## src/rtl/ram256x16_arbiter_if.sv

```systemverilog
// Two-requester RAM bus: port A/B request side plus the RAM-facing side.
interface ram256x16_arbiter_if;
   logic        a_req;
   logic        b_req;
   logic        a_we;
   logic        b_we;
   logic        a_lock;
   logic        b_lock;
   logic [7:0]  a_addr;
   logic [7:0]  b_addr;
   logic [15:0] a_wd;
   logic [15:0] b_wd;
   logic        a_gnt;
   logic        b_gnt;
   logic        a_rvalid;
   logic        b_rvalid;
   logic [15:0] rdata;
   logic        wen;
   logic        ren;
   logic [7:0]  waddr;
   logic [7:0]  raddr;
   logic [15:0] wd;
   logic [15:0] rd;

   modport slave (
      input  a_req, b_req, a_we, b_we, a_lock, b_lock,
      input  a_addr, b_addr, a_wd, b_wd, rd,
      output a_gnt, b_gnt, a_rvalid, b_rvalid, rdata,
      output wen, ren, waddr, raddr, wd
   );

   modport master (
      output a_req, b_req, a_we, b_we, a_lock, b_lock,
      output a_addr, b_addr, a_wd, b_wd, rd,
      input  a_gnt, b_gnt, a_rvalid, b_rvalid, rdata,
      input  wen, ren, waddr, raddr, wd
   );
endinterface

```

## src/rtl/ram256x16_arbiter.sv

```systemverilog
// Two-port arbiter in front of a single-port 256x16 RAM with registered read data.
// Round-robin or fixed A-priority, plus a bounded lock for read-modify-write.
//
// state | meaning
// IDLE  | no owner, normal arbitration between A and B
// OWN_A | A holds the RAM under lock, B is never granted
// OWN_B | B holds the RAM under lock, A is never granted
module ram256x16_arbiter #(
   parameter int          FIXED_PRIO = 0,
   parameter int unsigned LOCK_MAX   = 15
) (
   input logic                 rwclk,
   input logic                 reset,
   ram256x16_arbiter_if.slave  bus
);

   typedef enum logic [1:0] {IDLE, OWN_A, OWN_B} state_t;

   localparam logic [7:0] LOCK_LIMIT = 8'(LOCK_MAX);

   state_t      state_q, state_d;
   logic        last_q, last_d;          // 1 = B was granted last
   logic [7:0]  lock_cnt_q, lock_cnt_d;
   logic [7:0]  cnt_inc;
   logic        rvalid_a_q, rvalid_b_q;
   logic        gnt_a, gnt_b;

   assign cnt_inc = (lock_cnt_q == 8'hFF) ? lock_cnt_q : lock_cnt_q + 8'd1;

   // Grant selection: lock owner first, then priority / round-robin.
   always_comb begin
      gnt_a = 1'b0;
      gnt_b = 1'b0;
      if (!reset) begin
         case (state_q)
            OWN_A: gnt_a = bus.a_req;
            OWN_B: gnt_b = bus.b_req;
            default: begin
               if (bus.a_req && bus.b_req) begin
                  if (FIXED_PRIO != 0 || last_q) gnt_a = 1'b1;
                  else                          gnt_b = 1'b1;
               end else begin
                  gnt_a = bus.a_req;
                  gnt_b = bus.b_req;
               end
            end
         endcase
      end
   end

   // Lock FSM next state; the owner drops the lock on any cycle with its LOCK low,
   // which covers both "granted without lock" and "idle without lock".
   always_comb begin
      state_d    = state_q;
      last_d     = last_q;
      lock_cnt_d = lock_cnt_q;
      if (gnt_a)      last_d = 1'b0;
      else if (gnt_b) last_d = 1'b1;
      case (state_q)
         IDLE: begin
            lock_cnt_d = 8'd0;
            if (gnt_a && bus.a_lock)      state_d = OWN_A;
            else if (gnt_b && bus.b_lock) state_d = OWN_B;
         end
         OWN_A: begin
            lock_cnt_d = cnt_inc;
            if (cnt_inc >= LOCK_LIMIT) begin
               state_d = IDLE;
               last_d  = 1'b0;
            end else if (!bus.a_lock) begin
               state_d = IDLE;
            end
         end
         OWN_B: begin
            lock_cnt_d = cnt_inc;
            if (cnt_inc >= LOCK_LIMIT) begin
               state_d = IDLE;
               last_d  = 1'b1;
            end else if (!bus.b_lock) begin
               state_d = IDLE;
            end
         end
         default: state_d = IDLE;
      endcase
   end

   // State, round-robin pointer, lock counter and read-valid pipeline.
   always_ff @(posedge rwclk) begin
      if (reset) begin
         state_q    <= IDLE;
         last_q     <= 1'b1;
         lock_cnt_q <= 8'd0;
         rvalid_a_q <= 1'b0;
         rvalid_b_q <= 1'b0;
      end else begin
         state_q    <= state_d;
         last_q     <= last_d;
         lock_cnt_q <= lock_cnt_d;
         rvalid_a_q <= gnt_a & ~bus.a_we;
         rvalid_b_q <= gnt_b & ~bus.b_we;
      end
   end

   // RAM-side command mux; everything parks at zero when nobody is granted.
   always_comb begin
      bus.a_gnt = gnt_a;
      bus.b_gnt = gnt_b;
      bus.wen   = (gnt_a & bus.a_we) | (gnt_b & bus.b_we);
      bus.ren   = (gnt_a & ~bus.a_we) | (gnt_b & ~bus.b_we);
      bus.waddr = 8'd0;
      bus.wd    = 16'd0;
      if (gnt_a)      bus.waddr = bus.a_addr;
      else if (gnt_b) bus.waddr = bus.b_addr;
      bus.raddr = bus.waddr;
      if (gnt_a && bus.a_we)      bus.wd = bus.a_wd;
      else if (gnt_b && bus.b_we) bus.wd = bus.b_wd;
   end

   // Read return path; valid is masked while reset is held.
   always_comb begin
      bus.a_rvalid = rvalid_a_q & ~reset;
      bus.b_rvalid = rvalid_b_q & ~reset;
      bus.rdata    = (bus.a_rvalid || bus.b_rvalid) ? bus.rd : 16'd0;
   end

endmodule

```

## src/flat_wrapper.sv

```systemverilog
// flat-port wrapper written by rule: the top's interface ports become plain ports
module ram256x16_arbiter_flat 
#(
   parameter int          FIXED_PRIO = 0,
   parameter int unsigned LOCK_MAX   = 15
)
  (rwclk, reset, bus_a_req, bus_b_req, bus_a_we, bus_b_we, bus_a_lock, bus_b_lock, bus_a_addr, bus_b_addr, bus_a_wd, bus_b_wd, bus_rd, bus_a_gnt, bus_b_gnt, bus_a_rvalid, bus_b_rvalid, bus_rdata, bus_wen, bus_ren, bus_waddr, bus_raddr, bus_wd);
  ram256x16_arbiter_if bus_i ();
  input logic rwclk;
  input logic reset;
  input wire logic [$bits(bus_i.a_req)-1:0] bus_a_req;
  input wire logic [$bits(bus_i.b_req)-1:0] bus_b_req;
  input wire logic [$bits(bus_i.a_we)-1:0] bus_a_we;
  input wire logic [$bits(bus_i.b_we)-1:0] bus_b_we;
  input wire logic [$bits(bus_i.a_lock)-1:0] bus_a_lock;
  input wire logic [$bits(bus_i.b_lock)-1:0] bus_b_lock;
  input wire logic [$bits(bus_i.a_addr)-1:0] bus_a_addr;
  input wire logic [$bits(bus_i.b_addr)-1:0] bus_b_addr;
  input wire logic [$bits(bus_i.a_wd)-1:0] bus_a_wd;
  input wire logic [$bits(bus_i.b_wd)-1:0] bus_b_wd;
  input wire logic [$bits(bus_i.rd)-1:0] bus_rd;
  output wire logic [$bits(bus_i.a_gnt)-1:0] bus_a_gnt;
  output wire logic [$bits(bus_i.b_gnt)-1:0] bus_b_gnt;
  output wire logic [$bits(bus_i.a_rvalid)-1:0] bus_a_rvalid;
  output wire logic [$bits(bus_i.b_rvalid)-1:0] bus_b_rvalid;
  output wire logic [$bits(bus_i.rdata)-1:0] bus_rdata;
  output wire logic [$bits(bus_i.wen)-1:0] bus_wen;
  output wire logic [$bits(bus_i.ren)-1:0] bus_ren;
  output wire logic [$bits(bus_i.waddr)-1:0] bus_waddr;
  output wire logic [$bits(bus_i.raddr)-1:0] bus_raddr;
  output wire logic [$bits(bus_i.wd)-1:0] bus_wd;
  assign bus_i.a_req = bus_a_req;
  assign bus_i.b_req = bus_b_req;
  assign bus_i.a_we = bus_a_we;
  assign bus_i.b_we = bus_b_we;
  assign bus_i.a_lock = bus_a_lock;
  assign bus_i.b_lock = bus_b_lock;
  assign bus_i.a_addr = bus_a_addr;
  assign bus_i.b_addr = bus_b_addr;
  assign bus_i.a_wd = bus_a_wd;
  assign bus_i.b_wd = bus_b_wd;
  assign bus_i.rd = bus_rd;
  assign bus_a_gnt = bus_i.a_gnt;
  assign bus_b_gnt = bus_i.b_gnt;
  assign bus_a_rvalid = bus_i.a_rvalid;
  assign bus_b_rvalid = bus_i.b_rvalid;
  assign bus_rdata = bus_i.rdata;
  assign bus_wen = bus_i.wen;
  assign bus_ren = bus_i.ren;
  assign bus_waddr = bus_i.waddr;
  assign bus_raddr = bus_i.raddr;
  assign bus_wd = bus_i.wd;
  ram256x16_arbiter #(.FIXED_PRIO(FIXED_PRIO), .LOCK_MAX(LOCK_MAX)) u_core (.rwclk(rwclk), .reset(reset), .bus(bus_i));
endmodule
```

## config.mk

```make
export PLATFORM = asap7
export DESIGN_NAME = ram256x16_arbiter_flat
export DESIGN_NICKNAME = d
export VERILOG_FILES = /design/src/rtl/ram256x16_arbiter_if.sv /design/src/rtl/ram256x16_arbiter.sv /design/src/flat_wrapper.sv
export SDC_FILE = /design/constraint.sdc
export NUM_CORES = 1
export LEC_CHECK = 0
export ABC_AREA = 1
export BUFFER_PORTS_ARGS = -buffer_cell BUFx2_ASAP7_75t_R
export CAP_MARGIN = 20
export CORE_MARGIN = 2.5
export CORE_UTILIZATION = 45
export CORNER = BC
export CTS_CLUSTER_DIAMETER = 20
export DETAILED_ROUTE_END_ITERATION = 6
export GPL_TIMING_DRIVEN = 0
export PLACE_DENSITY = 0.95
export SLEW_MARGIN = 20
export SYNTH_ARGS = -nofsm -noshare
export SYNTH_HDL_FRONTEND = slang
export SYNTH_SLANG_ARGS = --single-unit
```

## constraint.sdc

```tcl
# times in ps, capacitances in fF
create_clock -name rwclk -period 530 [get_ports rwclk]
set_clock_uncertainty 20 [all_clocks]
set_input_delay 79.5 -clock rwclk [delete_from_list [all_inputs] [get_ports rwclk]]
set_output_delay 79.5 -clock rwclk [all_outputs]
set_load 5 [all_outputs]
```

==> implementation parameters, run 1 <==
Parameter                              Value

CTS
  Clock latency of the later-clocked register in the worst-skew pair ... about 31 ps
  Cell chosen for the clock root ... BUFx2_ASAP7_75t_R
  Number of clock sinks ... 13
  Post-CTS Resized ... 0
  Clock-pin transition on the worst setup and hold timing paths ... about 18 ps
  Longest Clk Path Bufs ... 2
  CTS Buf Count ... 3
  Clock tree from TritonCTS ... done
  Deepest level of the CTS H-tree ... 1
  Post-CTS repair timing setup buffer count ... 0
  Hold-fix buffers, CTS ... 0

Power
  Peak ir drop on the vdd network ... ~2.2 mV
  Leakage power summed over all cells ... about 20 nW
  Total power divided by cell area ... 5830 mW/mm2

Yosys
  Unique cell type count in the Yosys netlist ... 26
  Total nets after synthesis ... about 250
  Combinational family with the most area after synthesis ... simple AND/OR/NAND/NOR gates
  Total standard cell area after synthesis ... between 15 and 20 um2
  Syn Inst Count ... 180
  Area fraction in compound gates after synthesis ... 0.317
  Seq/Total Area, Yosys ... 0.191
  Synthesized-area fraction occupied by xor and xnor cells ... 0
  Yosys warning total ... 1
  Number of storage elements in the synthesis netlist ... 13
  Most common flop cell mapped by yosys ... DFFHQNx1_ASAP7_75t_R
  Async S/R FF share, synth ... 0
  Mean Syn Cell Area ... 0.110 um2
  Adder and majority cell fraction of the synthesized area ... 0
  Fraction of the mapped netlist area in simple logic gates ... 0.366

Route
  Post-detailed-route DRC marker count ... 0
  Number of violations reported at the end of detailed-routing iteration 0 ... 83
  Routed via count ... 2239
  Total Wirelength ... between 800 and 900 um
  Number of detailed-routing iterations run before antenna repair ... 4
  Via-per-instance ratio ... about 6.3
  Routed Antenna Nets ... 0
  Wire length per cell after detailed routing ... around 2.3 um

Floorplanning
  Number of standard-cell rows in the floorplan ... 23
  Area of the die ... approximately 140 um2
  Area of the placeable core ... ~40 um2
  Count of boundary I/O pins ... ~130
  Initial core utilization ... 0.486
  Die height ... around 12 um
  Die boundary width ... ~12 um

STA
  Max Fclk ... roughly 2800 MHz
  Transition at the pin with the smallest max-transition slack ... between 40 and 50 ps
  Setup TNS ... 0 ps
  Number of hold-slack violations in the final timing report ... 0
  Relative max-transition margin ... 0.845
  Final-report setup violation count ... 0
  Setup repair after global routing missed its margin ... no
  Final min period ... 353 ps
  Total count of max-transition violations in the final report ... 0
  Period utilisation layout ... 0.666

Setup path
  Crit-path max cell delay ... 56 ps
  Category of the worst setup path capture point ... primary output
  CP max FO ... 10
  Arrival time of the worst setup path ... 254 ps
  Flop2flop setup slack ... around 310 ps
  Worst path slowest cell ... DFFHQNx1_ASAP7_75t_R
  Crit path cell chain ... INVx2 -> NOR2x2 -> INVx2 -> NAND3x1 -> NAND2x2 -> INVx2 -> BUFx2 -> AO32x1 -> BUFx2 -> BUFx2
  Critical path start-end classification ... reg -> out
  Kind of start point of the critical path ... flip-flop
  Critical Path RT ... ~430 ps

Worst hold path
  Worst min path class ... reg -> reg

Layout
  Diodes inserted ... 0
  Synth-to-layout area growth ... 53.3%
  Non-Filler Cell Area, Final ... 30.5 um2
  Most common cell after layout, fill and taps aside ... BUFx2_ASAP7_75t_R
  Leading cell types in the layout, fill and taps excluded ... 140 x BUFx2_ASAP7_75t_R, 27 x AND2x2_ASAP7_75t_R, 26 x AO32x1_ASAP7_75t_R
  Proportion of layout cells with a drive suffix above 1 ... 0.629
  Final-stage net count ... 380

Placement
  Detailed Place HPWL ... approximately 740 um
  Buffers on Ports ... approximately 120
  Final RePlAce weighted congestion ... 0.577
  Post-detailed-placement cell area ... 30.2 um2

Global route
  First-pass GRT wire length ... 1180 um
  Via count of the first global-routing pass ... about 2400
  Global route overflow ... 0
  Largest net degree at the start of global routing ... 11
  Gr usage total ... 0.0703

Job
  Maximum Capacitance Violations ... 0

Outcome
  Result of the run ... finished, final reports clean
==> worst max-delay path, delay by kind of cell (launching register included) <==
kind	cells	cell delay (ps)
compound gates	1	28
buf+inv	6	96
simple gates	3	39
flops	1	56
==> where the power goes <==
| part | switching, mW | internal, mW |
|---|---|---|
| logic | 0.0620 | 0.0472 |
| clock network | 0.0121 | 0.0100 |
| registers | 0.00461 | 0.0417 |
==> per-layer routing <==
metal | vias up | global-route usage | wire [um]
M7 | - | 0 | 0
M2 | 1060 | 0.0768 | 159
M6 | 0 | 0 | 0
M4 | 78 | 0.0955 | 207
M1 | 872 | - | -
M5 | 0 | 0.0594 | 107
M3 | 229 | 0.125 | 330
==> kinds of logic after synthesis <==
| kind of cell | Yosys count |
|---|---|
| AOI/OAI and AO/OA | 56 |
| buffers and inverters | 40 |
| DFF | 13 |
| and+or+nand+nor | 71 |
==> cells in the mapped netlist, types with 2 or more instances <==
cell type	number	area, um2
AND3x1_ASAP7_75t_R	2	0.175
AO21x1_ASAP7_75t_R	8	0.700
NAND3x1_ASAP7_75t_R	2	0.321
OAI21x1_ASAP7_75t_R	10	1.17
OA21x2_ASAP7_75t_R	2	0.204
AOI21x1_ASAP7_75t_R	8	0.933
NOR2x1_ASAP7_75t_R	15	1.31
DFFHQNx1_ASAP7_75t_R	13	3.79
AO32x1_ASAP7_75t_R	26	3.03
BUFx2_ASAP7_75t_R	13	0.948
INVx2_ASAP7_75t_R	4	0.233
INVx3_ASAP7_75t_R	2	0.146
NAND2x1_ASAP7_75t_R	9	0.787
NOR2x2_ASAP7_75t_R	4	0.583
AND2x2_ASAP7_75t_R	27	2.36
AND2x4_ASAP7_75t_R	4	0.583
BUFx3_ASAP7_75t_R	2	0.175
NAND2x2_ASAP7_75t_R	4	0.583
AO22x1_ASAP7_75t_R	2	0.262
INVx1_ASAP7_75t_R	17	0.744
==> registers in the layout, indices dropped and copies added (netlist names) <==
signal             cells
u_core.last_q          1
u_core.lock_cnt_q      8
u_core.rvalid_a_q      1
u_core.rvalid_b_q      1
u_core.state_q         2
==> cell type report <==
| cell class | instances | area (um2) |
|---|---|---|
| sequential | 13 | 3.79 |
| buffer | 17 | 1.39 |
| multi-input combinational | 127 | 13.6 |
| timing repair buffer | 123 | 8.97 |
| fill | 201 | 10.4 |
| tap | 46 | 1.34 |
| inverter | 23 | 1.12 |
| clock buffer | 4 | 0.292 |
==> path summary, 6_finish.rpt <==
| kind | start | cells past startpoint | end |
|---|---|---|---|
| max | u_core.state_q[1] | 10 | bus_waddr[6] |
| min | u_core.lock_cnt_q[7] | 2 | u_core.lock_cnt_q[6] |
| max reg2reg | u_core.lock_cnt_q[2] | 10 | u_core.state_q[0] |
| min reg2reg | u_core.lock_cnt_q[7] | 2 | u_core.lock_cnt_q[6] |
==> stage by stage <==
stage | total power, mW | setup WS (ps) | instances | util | hold WS (ps)
after floorplan | 0.126 | 198 | 180 | - | 29.5
after global placement | 0.156 | 191 | 349 | 0.738 | 31.0
after detailed placement | 0.157 | 190 | 349 | 0.738 | 31.6
after CTS | 0.178 | 179 | 353 | 0.745 | 31.8
after global routing | 0.184 | 167 | 353 | 0.745 | 33.5
final | 0.178 | 177 | 353 | 0.745 | 31.7
Power figures use the tool's default switching activity.
==> inputs of run 2 (changes only) <==
--- a/config.mk
+++ b/config.mk
@@ -9,7 +9,7 @@
 export BUFFER_PORTS_ARGS = -buffer_cell BUFx2_ASAP7_75t_R
 export CAP_MARGIN = 20
 export CORE_MARGIN = 2.5
-export CORE_UTILIZATION = 45
+export CORE_UTILIZATION = 42
 export CORNER = BC
 export CTS_CLUSTER_DIAMETER = 20
 export DETAILED_ROUTE_END_ITERATION = 6
==> constraint.sdc (replaced) <==
# times in ps, capacitances in fF
create_clock -name rwclk -period 370 [get_ports rwclk]
set_clock_uncertainty 20 [all_clocks]
set_input_delay 55.5 -clock rwclk [delete_from_list [all_inputs] [get_ports rwclk]]
set_output_delay 55.5 -clock rwclk [all_outputs]
set_load 5 [all_outputs]
==> implementation parameters, run 2 (synthesized netlist as in run 1, its figures left out) <==
Parameter                              Value

Layout
  Most common cell after layout, fill and taps aside ... BUFx2_ASAP7_75t_R
  Final-stage net count ... 380
  Leading cell types in the layout, fill and taps excluded ... 140 x BUFx2_ASAP7_75t_R, 27 x AND2x2_ASAP7_75t_R, 26 x AO32x1_ASAP7_75t_R
  Diodes inserted ... 0
  Register bank with the most flops ... u_core.lock_cnt_q
  Synth-to-layout area growth ... 53.6%
  Area used by multi-input combinational logic ... between 10 and 15 um2
  Non-Filler Cell Area, Final ... about 30 um2
  Area taken by flip-flops and latches ... around 3.8 um2
  Registers with the most flip-flops ... u_core.lock_cnt_q x8, u_core.state_q x2
  Number of fill cells ... 231
  Proportion of layout cells with a drive suffix above 1 ... 0.629
  Flip-flop count of the largest register after layout ... 8

Power
  Leakage power summed over all cells ... 19.5 nW
  Peak ir drop on the vdd network ... 1.55 mV
  Total power divided by cell area ... around 8300 mW/mm2

STA
  Transition at the pin with the smallest max-transition slack ... 51.0 ps
  Number of hold-slack violations in the final timing report ... 0
  Max Fclk ... 3070 MHz
  Setup repair after global routing missed its margin ... no
  Total count of max-transition violations in the final report ... 0
  Final-report setup violation count ... 0
  Period utilisation layout ... 0.880
  Relative max-transition margin ... 0.840
  Final min period ... approximately 330 ps
  Setup TNS ... 0 ps

Setup path
  Dominant delay contributor by cell family on the critical path ... buffers and inverters
  CP max FO ... 10
  Flop2flop setup slack ... around 150 ps
  Setup crit start ... u_core.state_q[1]
  Category of the worst setup path capture point ... primary output
  Kind of start point of the critical path ... flip-flop
  Critical Path RT ... between 200 and 300 ps
  Critical R2R Launch ... u_core.lock_cnt_q[2]
  Critical path buffers and inverters ... 6
  Crit path cell chain ... INVx2 -> NOR2x2 -> INVx2 -> NAND3x1 -> NAND2x2 -> INVx2 -> BUFx2 -> AO32x1 -> BUFx2 -> BUFx2
  Crit path depth ... 10
  Arrival time of the worst setup path ... 250 ps
  Endpoint of the worst setup timing path ... bus_waddr[5]
  Worst path slowest cell ... DFFHQNx1_ASAP7_75t_R
  Crit-path max cell delay ... between 50 and 60 ps
  End of the worst register-to-register path ... u_core.state_q[0]
  Critical path start-end classification ... reg -> out
  Cells on worst reg2reg path ... 10

CTS
  Longest Clk Path Bufs ... 2
  Clock latency of the later-clocked register in the worst-skew pair ... ~30 ps
  Number of clock sinks ... 13
  Post-CTS Resized ... 0
  Cell chosen for the clock root ... BUFx2_ASAP7_75t_R
  Clock tree from TritonCTS ... done
  CTS Buf Count ... 3
  Deepest level of the CTS H-tree ... 1
  Post-CTS repair timing setup buffer count ... 0
  Hold-fix buffers, CTS ... 0
  Clock-pin transition on the worst setup and hold timing paths ... around 18 ps

Outcome
  Result of the run ... finished, final reports clean

Worst hold path
  Worst min path class ... in -> reg
  Start point of the worst min-delay path ... reset

Global route
  Via count of the first global-routing pass ... ~2100
  First-pass GRT wire length ... between 1000 and 1500 um
  Gr usage total ... 0.0658
  Global route overflow ... 0
  Largest net degree at the start of global routing ... 11

Placement
  Post-detailed-placement cell area ... between 30 and 40 um2
  Final RePlAce weighted congestion ... approximately 0.55
  Detailed Place HPWL ... between 700 and 800 um
  Buffers on Ports ... between 100 and 150

Floorplanning
  Initial core utilization ... 0.451
  Die boundary width ... roughly 12 um
  Die height ... around 12 um
  Area of the die ... approximately 140 um2
  Number of standard-cell rows in the floorplan ... 24
  Area of the placeable core ... about 44 um2
  Count of boundary I/O pins ... approximately 130

Route
  Post-detailed-route DRC marker count ... 0
  Total Wirelength ... about 800 um
  Number of detailed-routing iterations run before antenna repair ... 4
  Via-per-instance ratio ... between 6 and 7
  Number of violations reported at the end of detailed-routing iteration 0 ... 61
  Routed Antenna Nets ... 0
  Routed via count ... 2157
  Wire length per cell after detailed routing ... between 2 and 2.5 um

Job
  Maximum Capacitance Violations ... 0
## run 2: cell counts in the layout (fill, tap and decap cells not counted)
No cell type changed its count.
## run 2: stage by stage
| stage | utilization | instances | hold WS (ps) | setup WS (ps) | power (mW) |
|---|---|---|---|---|---|
| final | 0.692 | 355 | 14.4 | 44.6 | 0.254 |
| after global routing | 0.692 | 355 | 13.8 | 35.6 | 0.262 |
| after CTS | 0.692 | 355 | 14.3 | 44.9 | 0.255 |
| after detailed placement | 0.686 | 351 | 31.4 | 77.8 | 0.225 |
| after global placement | 0.686 | 351 | 31.1 | 78.7 | 0.223 |
| after floorplan | - | 180 | 29.5 | 86.2 | 0.180 |
## run 2: per-layer routing
metal | wire [um] | vias up | GRT usage | share of wire
M7 | 0 | - | 0 | 0
M6 | 1 | 0 | 0.000889 | 0.0013
M5 | 99 | 2 | 0.0544 | 0.13
M4 | 160 | 82 | 0.0720 | 0.20
M3 | 347 | 177 | 0.127 | 0.44
M2 | 182 | 1024 | 0.0765 | 0.23
M1 | - | 872 | - | -
## run 2: how the worst min path moves through the flow
stage	end	depth (start not counted)
2_1_floorplan	u_core.lock_cnt_q[6]	2
3_3_place_gp	u_core.lock_cnt_q[6]	2
3_5_place_dp	u_core.lock_cnt_q[6]	2
4_1_cts	u_core.lock_cnt_q[6]	2
5_1_grt	u_core.lock_cnt_q[2]	2
6_report	u_core.lock_cnt_q[6]	2
## run 2: layout make-up
type,instances,share of cell area
Multi-Input combinational cell,127,0.445
Sequential cell,13,0.124
Buffer,17,0.0454
Inverter,23,0.0368
Clock buffer,4,0.00955
Tap cell,48,0.0458
Timing Repair Buffer,123,0.294
## run 2: power by group
part	switching, mW	leakage (nW)	internal [mW]	total, mW
combinational	0.0883	17.2	0.0677	0.156
clock	0.0177	0.174	0.0144	0.0320
sequential	0.00662	2.10	0.0597	0.0663
## run 2: worst reg2reg max path: cells and delay by family (launching register included)
| kind | cells | stage delay [ps] |
|---|---|---|
| DFF | 1 | 52 |
| and+or+nand+nor | 6 | 80 |
| AOI/OAI and AO/OA | 4 | 57 |
